===== config.mk =====
export PLATFORM = ihp-sg13g2
export DESIGN_NAME = mux_arb
export DESIGN_NICKNAME = d
export VERILOG_FILES = /design/src/rtl/mux_arb.sv
export SDC_FILE = /design/constraint.sdc
export NUM_CORES = 1
export LEC_CHECK = 0
export BUFFER_PORTS_ARGS = -buffer_cell sg13g2_buf_2
export CAP_MARGIN = 15
export CORE_AREA = 20 20 83 86
export CTS_BUF_LIST = sg13g2_buf_16
export CTS_CLUSTER_SIZE = 7
export DETAILED_ROUTE_END_ITERATION = 6
export DIE_AREA = 0 0 103 106
export HOLD_SLACK_MARGIN = 0.02
export SYNTH_ARGS = -nofsm -noshare
export SYNTH_HDL_FRONTEND = slang
export SYNTH_SLANG_ARGS = --single-unit

===== constraint.sdc =====
create_clock -name clk -period 1.1 [get_ports clk]
set_input_delay 0.22 -clock clk [delete_from_list [all_inputs] [get_ports clk]]
set_output_delay 0.22 -clock clk [all_outputs]
set_load 0.02 [all_outputs]

===== src/rtl/mux_arb.sv =====
// Packet-level round-robin arbiter for a 2-to-1 router output mux.
// It locks the mux onto one input from HEAD to TAIL, hands over at the tail with no bubble,
// and uses a watchdog to release a packet that stalls.
module mux_arb #(
  parameter int               TYPEW     = 2,
  parameter logic [TYPEW-1:0] TYPE_NONE = 2'b00,
  parameter logic [TYPEW-1:0] TYPE_HEAD = 2'b01,
  parameter logic [TYPEW-1:0] TYPE_TAIL = 2'b10,
  parameter logic [TYPEW-1:0] TYPE_DATA = 2'b11,
  parameter int               TIMEOUT   = 16
) (
  input  logic             clk,
  input  logic             rst_,
  input  logic             ivalid_0,
  input  logic [TYPEW-1:0] itype_0,
  input  logic             ivalid_1,
  input  logic [TYPEW-1:0] itype_1,
  output logic [1:0]       sel,
  output logic             grant_0,
  output logic             grant_1,
  output logic             busy,
  output logic             err,
  output logic             err_port
);

  // State encodings equal the one-hot mux select they drive.
  typedef enum logic [1:0] {
    IDLE  = 2'b00,
    LOCK0 = 2'b01,
    LOCK1 = 2'b10
  } state_t;

  localparam logic [7:0] WD_LAST = 8'(TIMEOUT - 1);

  state_t     state_q, state_d;
  logic       ptr_q, ptr_d;
  logic [7:0] wd_q, wd_d;
  logic       err_d;
  logic       err_port_d;

  logic head_0, tail_0, head_1, tail_1;
  logic req_0, req_1, any_req, winner;
  logic own_port, own_valid, own_tail;

  // DATA and NONE carry no meaning for arbitration; a HEAD on the locked input is just payload.
  always_comb begin
    head_0 = 1'b0;
    tail_0 = 1'b0;
    case (itype_0)
      TYPE_HEAD:            head_0 = 1'b1;
      TYPE_TAIL:            tail_0 = 1'b1;
      TYPE_DATA, TYPE_NONE: head_0 = 1'b0;
      default:              head_0 = 1'b0;
    endcase
  end

  always_comb begin
    head_1 = 1'b0;
    tail_1 = 1'b0;
    case (itype_1)
      TYPE_HEAD:            head_1 = 1'b1;
      TYPE_TAIL:            tail_1 = 1'b1;
      TYPE_DATA, TYPE_NONE: head_1 = 1'b0;
      default:              head_1 = 1'b0;
    endcase
  end

  always_comb begin
    req_0     = ivalid_0 & head_0;
    req_1     = ivalid_1 & head_1;
    any_req   = req_0 | req_1;
    winner    = (req_0 & req_1) ? ptr_q : req_1;
    own_port  = (state_q == LOCK1);
    own_valid = own_port ? ivalid_1 : ivalid_0;
    own_tail  = own_valid & (own_port ? tail_1 : tail_0);
  end

  always_ff @(posedge clk or negedge rst_) begin
    if (!rst_) begin
      state_q  <= IDLE;
      ptr_q    <= 1'b0;
      wd_q     <= 8'd0;
      err      <= 1'b0;
      err_port <= 1'b0;
    end else begin
      state_q  <= state_d;
      ptr_q    <= ptr_d;
      wd_q     <= wd_d;
      err      <= err_d;
      err_port <= err_port_d;
    end
  end

  always_comb begin
    state_d    = state_q;
    ptr_d      = ptr_q;
    wd_d       = wd_q;
    err_d      = 1'b0;
    err_port_d = err_port;
    case (state_q)
      IDLE: begin
        wd_d = 8'd0;
        if (any_req) begin
          state_d = winner ? LOCK1 : LOCK0;
          ptr_d   = ~winner;
        end
      end
      LOCK0, LOCK1: begin
        if (own_valid) begin
          wd_d = 8'd0;
          // Re-arbitrating on the tail edge is what gives back-to-back packets no bubble.
          if (own_tail) begin
            if (any_req) begin
              state_d = winner ? LOCK1 : LOCK0;
              ptr_d   = ~winner;
            end else begin
              state_d = IDLE;
            end
          end
        end else if (wd_q == WD_LAST) begin
          state_d    = IDLE;
          wd_d       = 8'd0;
          err_d      = 1'b1;
          err_port_d = own_port;
          ptr_d      = ~own_port;
        end else begin
          wd_d = wd_q + 8'd1;
        end
      end
      default: begin
        state_d = IDLE;
        wd_d    = 8'd0;
      end
    endcase
  end

  always_comb begin
    sel     = state_q;
    grant_0 = (state_q == LOCK0);
    grant_1 = (state_q == LOCK1);
    busy    = (state_q != IDLE);
  end

endmodule


* Word-level counts from Yosys, hierarchy flattened
Index checks and enable logic that the tools add are counted.
** Word-level totals
- Register bits after elaboration :: 13
- Input bits :: 8
- Output and inout bits :: 7
- Word-level logic and storage cells :: 56
** Operators by class
- Add/sub/neg operators :: 1
- Equality and inequality tests :: 10
- Muxes and demuxes :: 25
- Bitwise logic cells :: 8
- Reductions and logical operators :: 7
** Operators by type and width (count)
- 8-bit two-way mux :: 3
- 1-bit two-way mux :: 14
- 2-bit two-way mux :: 6
- 3-bit AND reduction :: 3
- 8-bit by 1-bit adder with 8-bit output, second input constant :: 1
- 8-bit by 4-bit == test with 1-bit output, second input constant :: 1
- 2-bit by 1-bit == test with 1-bit output, second input constant :: 3
- 2-bit == test, second input constant :: 3
- 3-bit != test, second input constant :: 2
- 1-bit bitwise AND :: 4
- 2-bit case mux with 2 select lines :: 1
- 2-bit nonzero test :: 2
- 1-bit NOT :: 3
- 2-bit logical NOT :: 1
- 2-bit != test, second input constant :: 1
- 1-bit case mux with 2 select lines :: 1
- 2-bit OR reduction :: 1
- 1-bit bitwise OR :: 1

* Logic depth before layout (Yosys ltp)
Gate-level depths: netlist of the first run.
- Depth in word-level cells :: 10
- Depth in mapped cells :: 6
- Depth with buffers taken out :: 5

* Least setup slack after synthesis of the first run
No wires, ideal clock.
- Kind :: register to register
- From :: reg state_q[0] (netlist: sel[0])
- To :: reg state_q[0] (netlist: sel[0])
- Library setup time :: 123 ps
- Arrival time :: 1022 ps
- Data required time :: 977 ps
- Setup slack :: -44 ps
- Stages on the path, launching flop included :: 7
- Path buffers :: 1
- Clock period less this slack :: 1144 ps
- Cells stage by stage :: dfrbpq_1 nor2b_2 a22oi_1 buf_4 nand2b_2 nand2_2 mux2_1
** Between the ends
- Elaborated cells between the ends (all ways) :: 13
- Those cells by class :: eq/ne: 5; mux: 4; bitwise: 1; reduce/logical: 3
** RTL lines
- start, declared :: RTL line 35 : state_t state_q, state_d;
- start signal, assigned :: RTL line 86 : state_q <= state_d;
- 2-bit by 1-bit == test with 1-bit output *
- net grant_0 :: RTL line 19 : output logic grant_0,
- 2-bit OR reduction * :: RTL line 100 : case (state_q)
- 3-bit != test (no line)
- 3-bit AND reduction (no line)
Mark *: on every way through the listed nets, which the timed path passes. The rest lies on a longest branch.
A chain may end at the register's enable or synchronous reset.

* Final worst setup path of the first run
- From :: reg state_q[1] (netlist: sel[1])
- To :: reg state_q[0] (netlist: sel[0])
** Between the ends
- Word-level cells in the longest chain between the ends :: 5
- Elaborated cells between the ends (all ways) :: 13
- Those cells by class :: eq/ne: 5; mux: 4; bitwise: 1; reduce/logical: 3
** RTL lines
- 2-bit == test :: RTL line 73, 100
- 1-bit two-way mux (on tied branches) :: RTL line 74, 75
- 1-bit bitwise AND :: RTL line 75 : own_tail = own_valid & (own_port ? tail_1 : tail_0);
- 3-bit != test (no line)
- 3-bit AND reduction (no line)
Several ways; a longest one is shown, not always the timed one.

==> reports/summary.txt, run 1 <==
share of the synthesized area in the top cell type -> 50.6%
critical path type -> flip-flop to flip-flop
CORE AREA -> 0.00377 sq mm
Crit path depth -> 5
Synthesis Warnings -> 1
share of cells above drive strength 1 -> 27.7%
largest family of logic cells by synthesized area -> simple AND/OR/NAND/NOR gates
Post-Place Worst Slack -> 98.3 ps
post-synth cell types -> 25
Static Leak -> 148 nW
Simple-Gate Fraction of Synth Area -> 28.2%
area of the multi-input gates -> 586 sq um
MaxCap Viol Count -> 0
Hold Crit Class -> flip-flop to flip-flop
gr usage total -> 2.86%
DRT antenna net count -> 0
Syn Nets -> 81
DIE AREA -> 0.0109 sq mm
most frequent cells in the layout -> buf_2 (14), nor2_1 (11), dfrbpq_1 (11)
setup_tns -> 0 ps
Setup Viol. Count Final -> 0
post-synthesis sequential area ratio -> 50.6%
initial antenna violation count -> 0
final hold vios -> 0
# H-tree levels -> 1
worst hold path depth -> 2
Max Slew Vio Count -> 0
root buf cell -> buf_16
routed vias/inst -> 5.88
WL Metal2 -> 1.05 mm
Starting Density -> 33.4%
CTS resizes -> 0
#FFs+latches synth -> 13
first-pass GRT wire length -> 3.44 mm
CP top delay family -> multiplexers
Power Dens Cells -> 885 mW/mm^2
Detail Placement HPWL -> 1.62 mm
Clock transition at path regs -> 20 ps
Slew HR -> 92.5%
TritonCTS clock tree -> done
setup ws final -> 93.3 ps
most common cell after layout, fill and taps aside -> buf_2
crit share post-route -> 91.5%
vias -> 553
post-synthesis compound-gate area fraction -> 5.33%
wire length on Metal3 -> 971 um
outcome -> finished, final reports clean
# fillers -> 233
xor and xnor area share after synthesis -> 6.92%
# diodes -> 0
Iteration-0 DRC Markers -> 32
Area contributors post-synth -> dfrbpq_1 (51%), nor2_1 (6.3%), xor2_1 (5.8%)
r2r worst-path depth -> 5
fmax -> 993 MHz
syn_area_per_cell -> 17.2 sq um
Worst Setup Start Kind -> flip-flop
vias in the first global route -> 568
DRT Pass-1 Iters -> 4
Crit-path slowest cell -> dfrbpq_2
floorplan row count -> 16
largest net degree at the start of global routing -> 9
clock skew -> 0.309 ps
Critical Path RT -> 1100 ps
die height -> 106 um
hold_buf cts -> 0
mapped cell area -> 0.00126 sq mm
CTS max path bufs -> 2
Placer Congestion -> 0.553
worst-skew pair later-pin latency -> 120 ps
postcts setup bufs -> 0
nets@finish -> 103
Setup crit end kind -> flip-flop
WL per Instance -> 21.6 um
WL Metal4 -> 11 um
clock sinks -> 13
Top Ports -> 15
Well Taps -> 0
RSZ-0062 raised after global routing -> false
sequential cell area -> 640 sq um
Main synth FF type -> dfrbpq_1
layout overhead on the synthesized area -> 22.8%
Gate Count Post-Synth -> 73
Num CTS Buffers -> 3
pins over their fanout limit -> 0
final wirelength -> 2.03 mm
Critical Path, Cell by Cell -> nor2b_2 -> mux2_2 -> nand2b_1 -> nand2_2 -> mux2_1
mux contribution to synthesized area -> 6.05%
final worst path period need -> 1010 ps
total gr overflow -> 0
CP max FO -> 7
Worst Path Arrival -> 1010 ps
leading area contributor after synthesis -> dfrbpq_1
chip width -> 103 um
# DRC -> 0
# port buffers -> 14
Max stage delay on crit path -> 220 ps
Least-Margin Pin Slew -> 189 ps
Peak VDD IR -> 2520 uV
crit path buf inv count -> 0
Yosys cell counts (2+ instances only):
library cell	n
nand3_1	2
xor2_1	5
dfrbpq_1	13
inv_1	4
mux2_2	2
nor2_1	11
nand4_1	3
a22oi_1	2
nor3_1	3
nand3b_1	2
nand2b_1	3
nand2_1	5
mux2_1	2
nor2b_2	2
o21ai_1	4
power breakdown:
group / total, mW / internal (mW) / switching, mW
Clock: 0.537 / 0.400 / 0.137
Sequential: 0.696 / 0.681 / 0.0149
Combinational: 0.136 / 0.0659 / 0.0697
area by class of cell:
type                            instances  area share (%)
Sequential cell                        13            41.4
Clock buffer                            3            8.80
Timing Repair Buffer                   18            10.1
Inverter                                4            1.41
Multi-Input combinational cell         55            37.9
Clock inverter                          1           0.352
cells by family after synthesis:
family,count (synthesis)
muxes,4
buffers and inverters,5
and+or+nand+nor,38
xor gates and xnor gates,6
AOI/OAI and AO/OA,7
DFF,13
flip-flops by register name (all words and copies together) (netlist names):
register / flops
err: 1
ptr_q: 1
err_port: 1
sel: 2
wd_q: 8
worst paths after layout:
path,startpoint,to,slack (ps)
hold reg to reg,ptr_q$_DFFE_PN0P_,ptr_q$_DFFE_PN0P_,330
min in group asynchronous,rst_,wd_q[3]$_DFF_PN0_,350
hold / removal,ptr_q$_DFFE_PN0P_,ptr_q$_DFFE_PN0P_,330
setup reg to reg,sel[1]$_DFFE_PN0P_,sel[0]$_DFFE_PN0P_,90
setup / recovery,sel[1]$_DFFE_PN0P_,sel[0]$_DFFE_PN0P_,90
max in group asynchronous,rst_,err$_DFF_PN0_,510
routing by layer:
layer	up-vias	GRT usage (%)	share of wire (%)
Metal5	-	0	0
Metal2	248	7.40	52
Metal1	299	-	-
Metal4	0	0	0.54
Metal3	6	4.48	48
tightest hold or removal path: stages, from the launching register on:
cell and delay [ps]:
dfrbpq_1 170, inv_1 50, o21ai_1 60
stage by stage:
stage	util (%)	hold WS, ps	instances	power, mW	instance area [sq um]
2_1_floorplan	-	291	73	0.793	1260
4_1_cts	41.0	332	94	1.38	1550
6_report	41.0	328	94	1.37	1550
3_3_place_gp	37.2	323	90	0.836	1400
5_1_grt	41.0	356	94	1.41	1550
3_5_place_dp	37.2	329	90	0.837	1400
Power figures use the tool's default switching activity.
==> run 2: changes to the inputs <==
Settings changed: ABC_AREA from default to 1.
==> reports/summary.txt, run 2 <==
outcome -> finished, final reports clean
largest net degree at the start of global routing -> 8
CTS max path bufs -> 2
worst-skew pair later-pin latency -> 120 ps
max reg flops -> 8
Synthesis Warnings -> 1
Main synth FF type -> dfrbpq_1
CP max FO -> 5
Most common cell on crit path -> nand2_2
layout overhead on the synthesized area -> 19.8%
RSZ-0062 raised after global routing -> false
Slew HR -> 94.2%
Syn Nets -> 112
final worst path period need -> 920 ps
design area -> 0.00168 sq mm
clock sinks -> 13
Critical Path, Cell by Cell -> inv_4 -> nand2_2 -> inv_2 -> nand2_2 -> nand2_2 -> nand2_2 -> nand2_2 -> nor2b_1 -> nand2_1 -> nand2_1
floorplan row count -> 16
die height -> 106 um
share of cells above drive strength 1 -> 30.1%
chip width -> 103 um
Least-Margin Pin Slew -> 145 ps
root buf cell -> buf_16
CORE AREA -> 0.00377 sq mm
# diodes -> 0
Well Taps -> 0
MaxCap Viol Count -> 0
Max Slew Vio Count -> 0
# port buffers -> 14
most frequent cells in the layout -> nand2_1 (25), nor2_1 (15), buf_2 (15), inv_1 (13), dfrbpq_1 (13)
# fillers -> 250
Iteration-0 DRC Markers -> 44
final hold vios -> 0
clock skew -> 1.75 ps
Worst Path Arrival -> 930 ps
WL per Instance -> 18.6 um
CP top delay family -> simple AND/OR/NAND/NOR gates
Top Ports -> 15
Detail Placement HPWL -> 1.87 mm
Crit-path slowest cell -> dfrbpq_1
leading area contributor after synthesis -> dfrbpq_1
first-pass GRT wire length -> 4.05 mm
routed vias/inst -> 5.31
total gr overflow -> 0
nets@finish -> 132
Hold Crit Class -> flip-flop to flip-flop
vias -> 653
crit path buf inv count -> 2
Num CTS Buffers -> 3
Clock transition at path regs -> 20 ps
TritonCTS clock tree -> done
initial antenna violation count -> 0
DRT antenna net count -> 0
final wirelength -> 2.29 mm
most common cell in the netlist -> nand2_1
setup_tns -> 0 ps
Power Dens Cells -> 1060 mW/mm^2
critical path type -> flip-flop to flip-flop
Setup crit end kind -> flip-flop
syn_area_per_cell -> 13.5 sq um
hold_buf cts -> 0
pins over their fanout limit -> 0
fmax -> 1090 MHz
Gate Count Post-Synth -> 104
Critical Path RT -> 1110 ps
Setup Viol. Count Final -> 0
mapped cell area -> 0.00140 sq mm
dpl cell area -> 0.00154 sq mm
CTS resizes -> 0
Worst Setup Start Kind -> flip-flop
post-synthesis sequential area ratio -> 45.5%
DRT Pass-1 Iters -> 4
Starting Density -> 37.1%
Post-synth top cells -> nand2_1 (25), nor2_1 (15), dfrbpq_1 (13)
crit share post-route -> 83.6%
Peak VDD IR -> 6870 uV
Area contributors post-synth -> dfrbpq_1 (45%), nand2_1 (13%), nor2_1 (7.8%)
postcts setup bufs -> 0
gr usage total -> 3.40%
total chip power -> 1.78 mW
share of the synthesized area in the top cell type -> 45.5%
DIE AREA -> 0.0109 sq mm
# DRC -> 0
post-synth cell types -> 18
#FFs+latches synth -> 13
# H-tree levels -> 1
most common cell after layout, fill and taps aside -> nand2_1
Placer Congestion -> 0.527
vias in the first global route -> 708
Largest Register -> wd_q
Static Leak -> 138 nW
Max stage delay on crit path -> 240 ps
-- run 2: cell count changes in the layout (fill, tap and decap cells not counted), sizes merged, moves of 4 or more --
| cell | delta |
|---|---|
| nor3 | +5 |
| nor2 | +7 |
| xor2 | -5 |
| mux2 | -4 |
| inv | +12 |
| nand2 | +27 |
-- run 2: layout make-up --
type / count / area (sq um) / share of cell area, %
repair buffers: 15 / 136 / 8.11
flip-flops and latches: 13 / 637 / 37.9
clock inverters: 1 / 5.44 / 0.324
inverters: 16 / 98.0 / 5.84
clock buffers: 3 / 136 / 8.11
multi-input cells: 75 / 666 / 39.7
-- run 2: per-stage QoR --
stage          instances  hold slack (ps)  util, %  setup slack, ps
2_1_floorplan        104              259        -              172
3_3_place_gp         119              271     40.7              154
3_5_place_dp         119              279     40.7              138
4_1_cts              123              284     44.5              178
5_1_grt              123              301     44.5             52.6
6_report             123              278     44.5              180
-- run 2: layer usage --
metal   global-route usage, %  share of wire, %  up-vias  routed length, um
Metal5                      0                 0        -                  0
Metal4                  0.276               2.5        0                 57
Metal3                   5.46                48        8               1090
Metal2                   8.32                50      277               1140
Metal1                      -                 -      368                  -
-- run 2: cell families after synthesis --
| group | Yosys count | synth area share (%) |
|---|---|---|
| AOI/OAI and AO/OA | 3 | 1.94 |
| buffers and inverters | 16 | 6.99 |
| DFF | 13 | 45.5 |
| and+or+nand+nor | 72 | 45.6 |
-- run 2: final timing paths --
check                                    from            endpoint  slack (ps)  depth (start not counted)
setup / recovery           sel[0]$_DFFE_PN0P_   ptr_q$_DFFE_PN0P_         180                         10
setup reg to reg           sel[0]$_DFFE_PN0P_   ptr_q$_DFFE_PN0P_         180                         10
min in group asynchronous                rst_   wd_q[0]$_DFF_PN0_         340                          1
hold / removal              wd_q[0]$_DFF_PN0_   wd_q[0]$_DFF_PN0_         280                          1
max in group asynchronous                rst_  sel[1]$_DFFE_PN0P_         570                          2
hold reg to reg             wd_q[0]$_DFF_PN0_   wd_q[0]$_DFF_PN0_         280                          1
-- run 2: power breakdown --
group / switching, mW / total (mW) / internal, mW
registers: 0.0500 / 0.791 / 0.741
logic: 0.275 / 0.455 / 0.180
clock network: 0.132 / 0.532 / 0.400
total: 0.457 / 1.78 / 1.32
==> run 3: changes to the inputs <==
Clock period 1.1 ns to 0.8 ns, I/O delays scaled along.
==> reports/summary.txt, run 3 (synthesized netlist as in run 2, its figures left out) <==
Critical Path, Cell by Cell -> nand2_2 -> nor2_2 -> nand2_2 -> nor3_2 -> nand3_1 -> nand2_1 -> nor2_1
Least-Margin Pin Slew -> 174 ps
Worst Path Arrival -> 910 ps
Clock transition at path regs -> 20 ps
Comb power frac -> 33.9%
final wirelength -> 2.88 mm
internal power -> 2.03 mW
Worst Setup Start Kind -> flip-flop
initial antenna violation count -> 0
total gr overflow -> 0
nets@finish -> 165
RSZ-0062 raised after global routing -> true
Max stage delay on crit path -> 180 ps
Slew HR -> 93.1%
Clk pwr share -> 26.6%
die height -> 106 um
Layout Utilization -> 54.0%
DRT Pass-1 Iters -> 4
Iteration-0 DRC Markers -> 54
CTS max path bufs -> 2
Top Ports -> 15
Post-Place Worst Slack -> -68.9 ps
Crit-path slowest cell -> dfrbpq_2
Static Leak -> 120 nW
P_sw -> 723 uW
first-pass GRT wire length -> 4.59 mm
WL per Instance -> 18.4 um
pins over their fanout limit -> 0
critical path type -> flip-flop to flip-flop
layout overhead on the synthesized area -> 45.6%
CP top delay family -> simple AND/OR/NAND/NOR gates
hold_buf cts -> 0
crit path buf inv count -> 0
outcome -> complete, but fails checks
fmax -> 1110 MHz
hold slack -> 291 ps
DRT antenna net count -> 0
Well Taps -> 0
CORE AREA -> 0.00377 sq mm
most frequent cells in the layout -> buf_1 (30), nand2_1 (24), nor2_1 (14), buf_2 (14), inv_1 (11)
routed vias/inst -> 5.17
# diodes -> 0
Detail Placement HPWL -> 2.05 mm
Peak VDD IR -> 11900 uV
WL Metal2 -> 1.51 mm
share of cells above drive strength 1 -> 34.0%
R2R setup slack -> -100 ps
Power Dens Cells -> 1350 mW/mm^2
clock sinks -> 13
failing checks -> negative setup slack
MaxCap Viol Count -> 0
vias in the first global route -> 796
floorplan row count -> 16
sw frac -> 26.3%
Setup crit end kind -> flip-flop
Starting Density -> 37.1%
Hold Crit Class -> input port to async pin
# DRC -> 0
Largest Register -> wd_q
# H-tree levels -> 1
CP max FO -> 3
worst-skew pair later-pin latency -> 120 ps
setup ws final -> -103 ps
Most common cell on crit path -> nand2_2
Max Slew Vio Count -> 0
Critical Path RT -> 810 ps
# fillers -> 226
placed cell count -> 146
most common cell after layout, fill and taps aside -> buf_1
max reg flops -> 8
crit share post-route -> 113%
TritonCTS clock tree -> done
clock skew -> 1.06 ps
final hold vios -> 0
root buf cell -> buf_16
share of power burned in registers -> 39.5%
Setup Viol. Count Final -> 9
WL Metal4 -> 252 um
Num CTS Buffers -> 3
# port buffers -> 14
chip width -> 103 um
wire length on Metal3 -> 1.12 mm
Non-Filler Instances -> 156
DIE AREA -> 0.0109 sq mm
Placer Congestion -> 0.526
largest net degree at the start of global routing -> 8
final worst path period need -> 903 ps
vias -> 806
gr usage total -> 3.84%
[run 3: cell count changes in the layout (fill, tap and decap cells not counted)]
| cell | change |
|---|---|
| nor3_2 | +5 |
| dfrbpq_2 | +4 |
| inv_2 | +1 |
| buf_2 | -1 |
| inv_1 | -2 |
| inv_4 | +1 |
| nand2_2 | +1 |
| buf_8 | +4 |
| nor2_1 | -1 |
| nor2_2 | +1 |
| nor3_1 | -5 |
| nand2_1 | -1 |
| buf_1 | +30 |
| dfrbpq_1 | -4 |
[run 3: power by group through the flow]
| stage | Clock, mW | Sequential, mW | Combinational [mW] |
|---|---|---|---|
| floorplan | 0 | 1.11 | 0.430 |
| global placement | 0 | 1.09 | 0.724 |
| detailed placement | 0 | 1.09 | 0.736 |
| CTS | 0.748 | 1.09 | 0.829 |
| global route | 0.771 | 1.10 | 1.03 |
| finish | 0.733 | 1.09 | 0.932 |
[run 3: worst reg2reg max path, stage by stage (launching register included)]
cell and delay (ps):
dfrbpq_2 180, nand2_2 80, nor2_2 90, nand2_2 100, nor3_2 150, nand3_1 100
nand2_1 50, nor2_1 30
[run 3: layer usage]
layer	share of wire [%]	GRT usage, %
Metal5	0	0
Metal3	39	5.20
Metal2	52	10.9
Metal4	8.8	0.230
[run 3: per-stage QoR]
stage / power, mW / instance area, sq um / TNS (ps)
final: 2.75 / 2040 / -561
after global routing: 2.90 / 2040 / -1620
after CTS: 2.66 / 1960 / -295
after detailed placement: 1.83 / 1750 / -491
after global placement: 1.81 / 1750 / -201
after floorplan: 1.54 / 1400 / -328
[run 3: worst paths after layout]
| check | end | depth (start not counted) | from |
|---|---|---|---|
| setup / recovery | wd_q[7]$_DFF_PN0_ | 7 | wd_q[1]$_DFF_PN0_ |
| hold / removal | wd_q[0]$_DFF_PN0_ | 1 | rst_ |
| setup reg to reg | wd_q[7]$_DFF_PN0_ | 7 | wd_q[1]$_DFF_PN0_ |
| hold reg to reg | err_port$_DFFE_PN0P_ | 2 | err_port$_DFFE_PN0P_ |
| max in group asynchronous | sel[1]$_DFFE_PN0P_ | 2 | rst_ |
| min in group clk | err_port$_DFFE_PN0P_ | 2 | err_port$_DFFE_PN0P_ |
[run 3: final cells by class]
| cell class | count | area, sq um | share of cell area [%] |
|---|---|---|---|
| clock buffers | 3 | 136 | 6.67 |
| repair buffers | 48 | 439 | 21.5 |
| clock inverters | 1 | 5.44 | 0.267 |
| multi-input cells | 75 | 709 | 34.8 |
| flip-flops and latches | 13 | 644 | 31.6 |
| inverters | 16 | 105 | 5.16 |
[run 3: repair_timing]
action | in CTS | in global routing
cloned | 0 | 0
pin swaps | 7 | 14
setup buffers | 6 | 5
resized for setup | 7 | 10
hold endpoints to repair | 0 | 0
setup endpoints to repair | 14 | 16
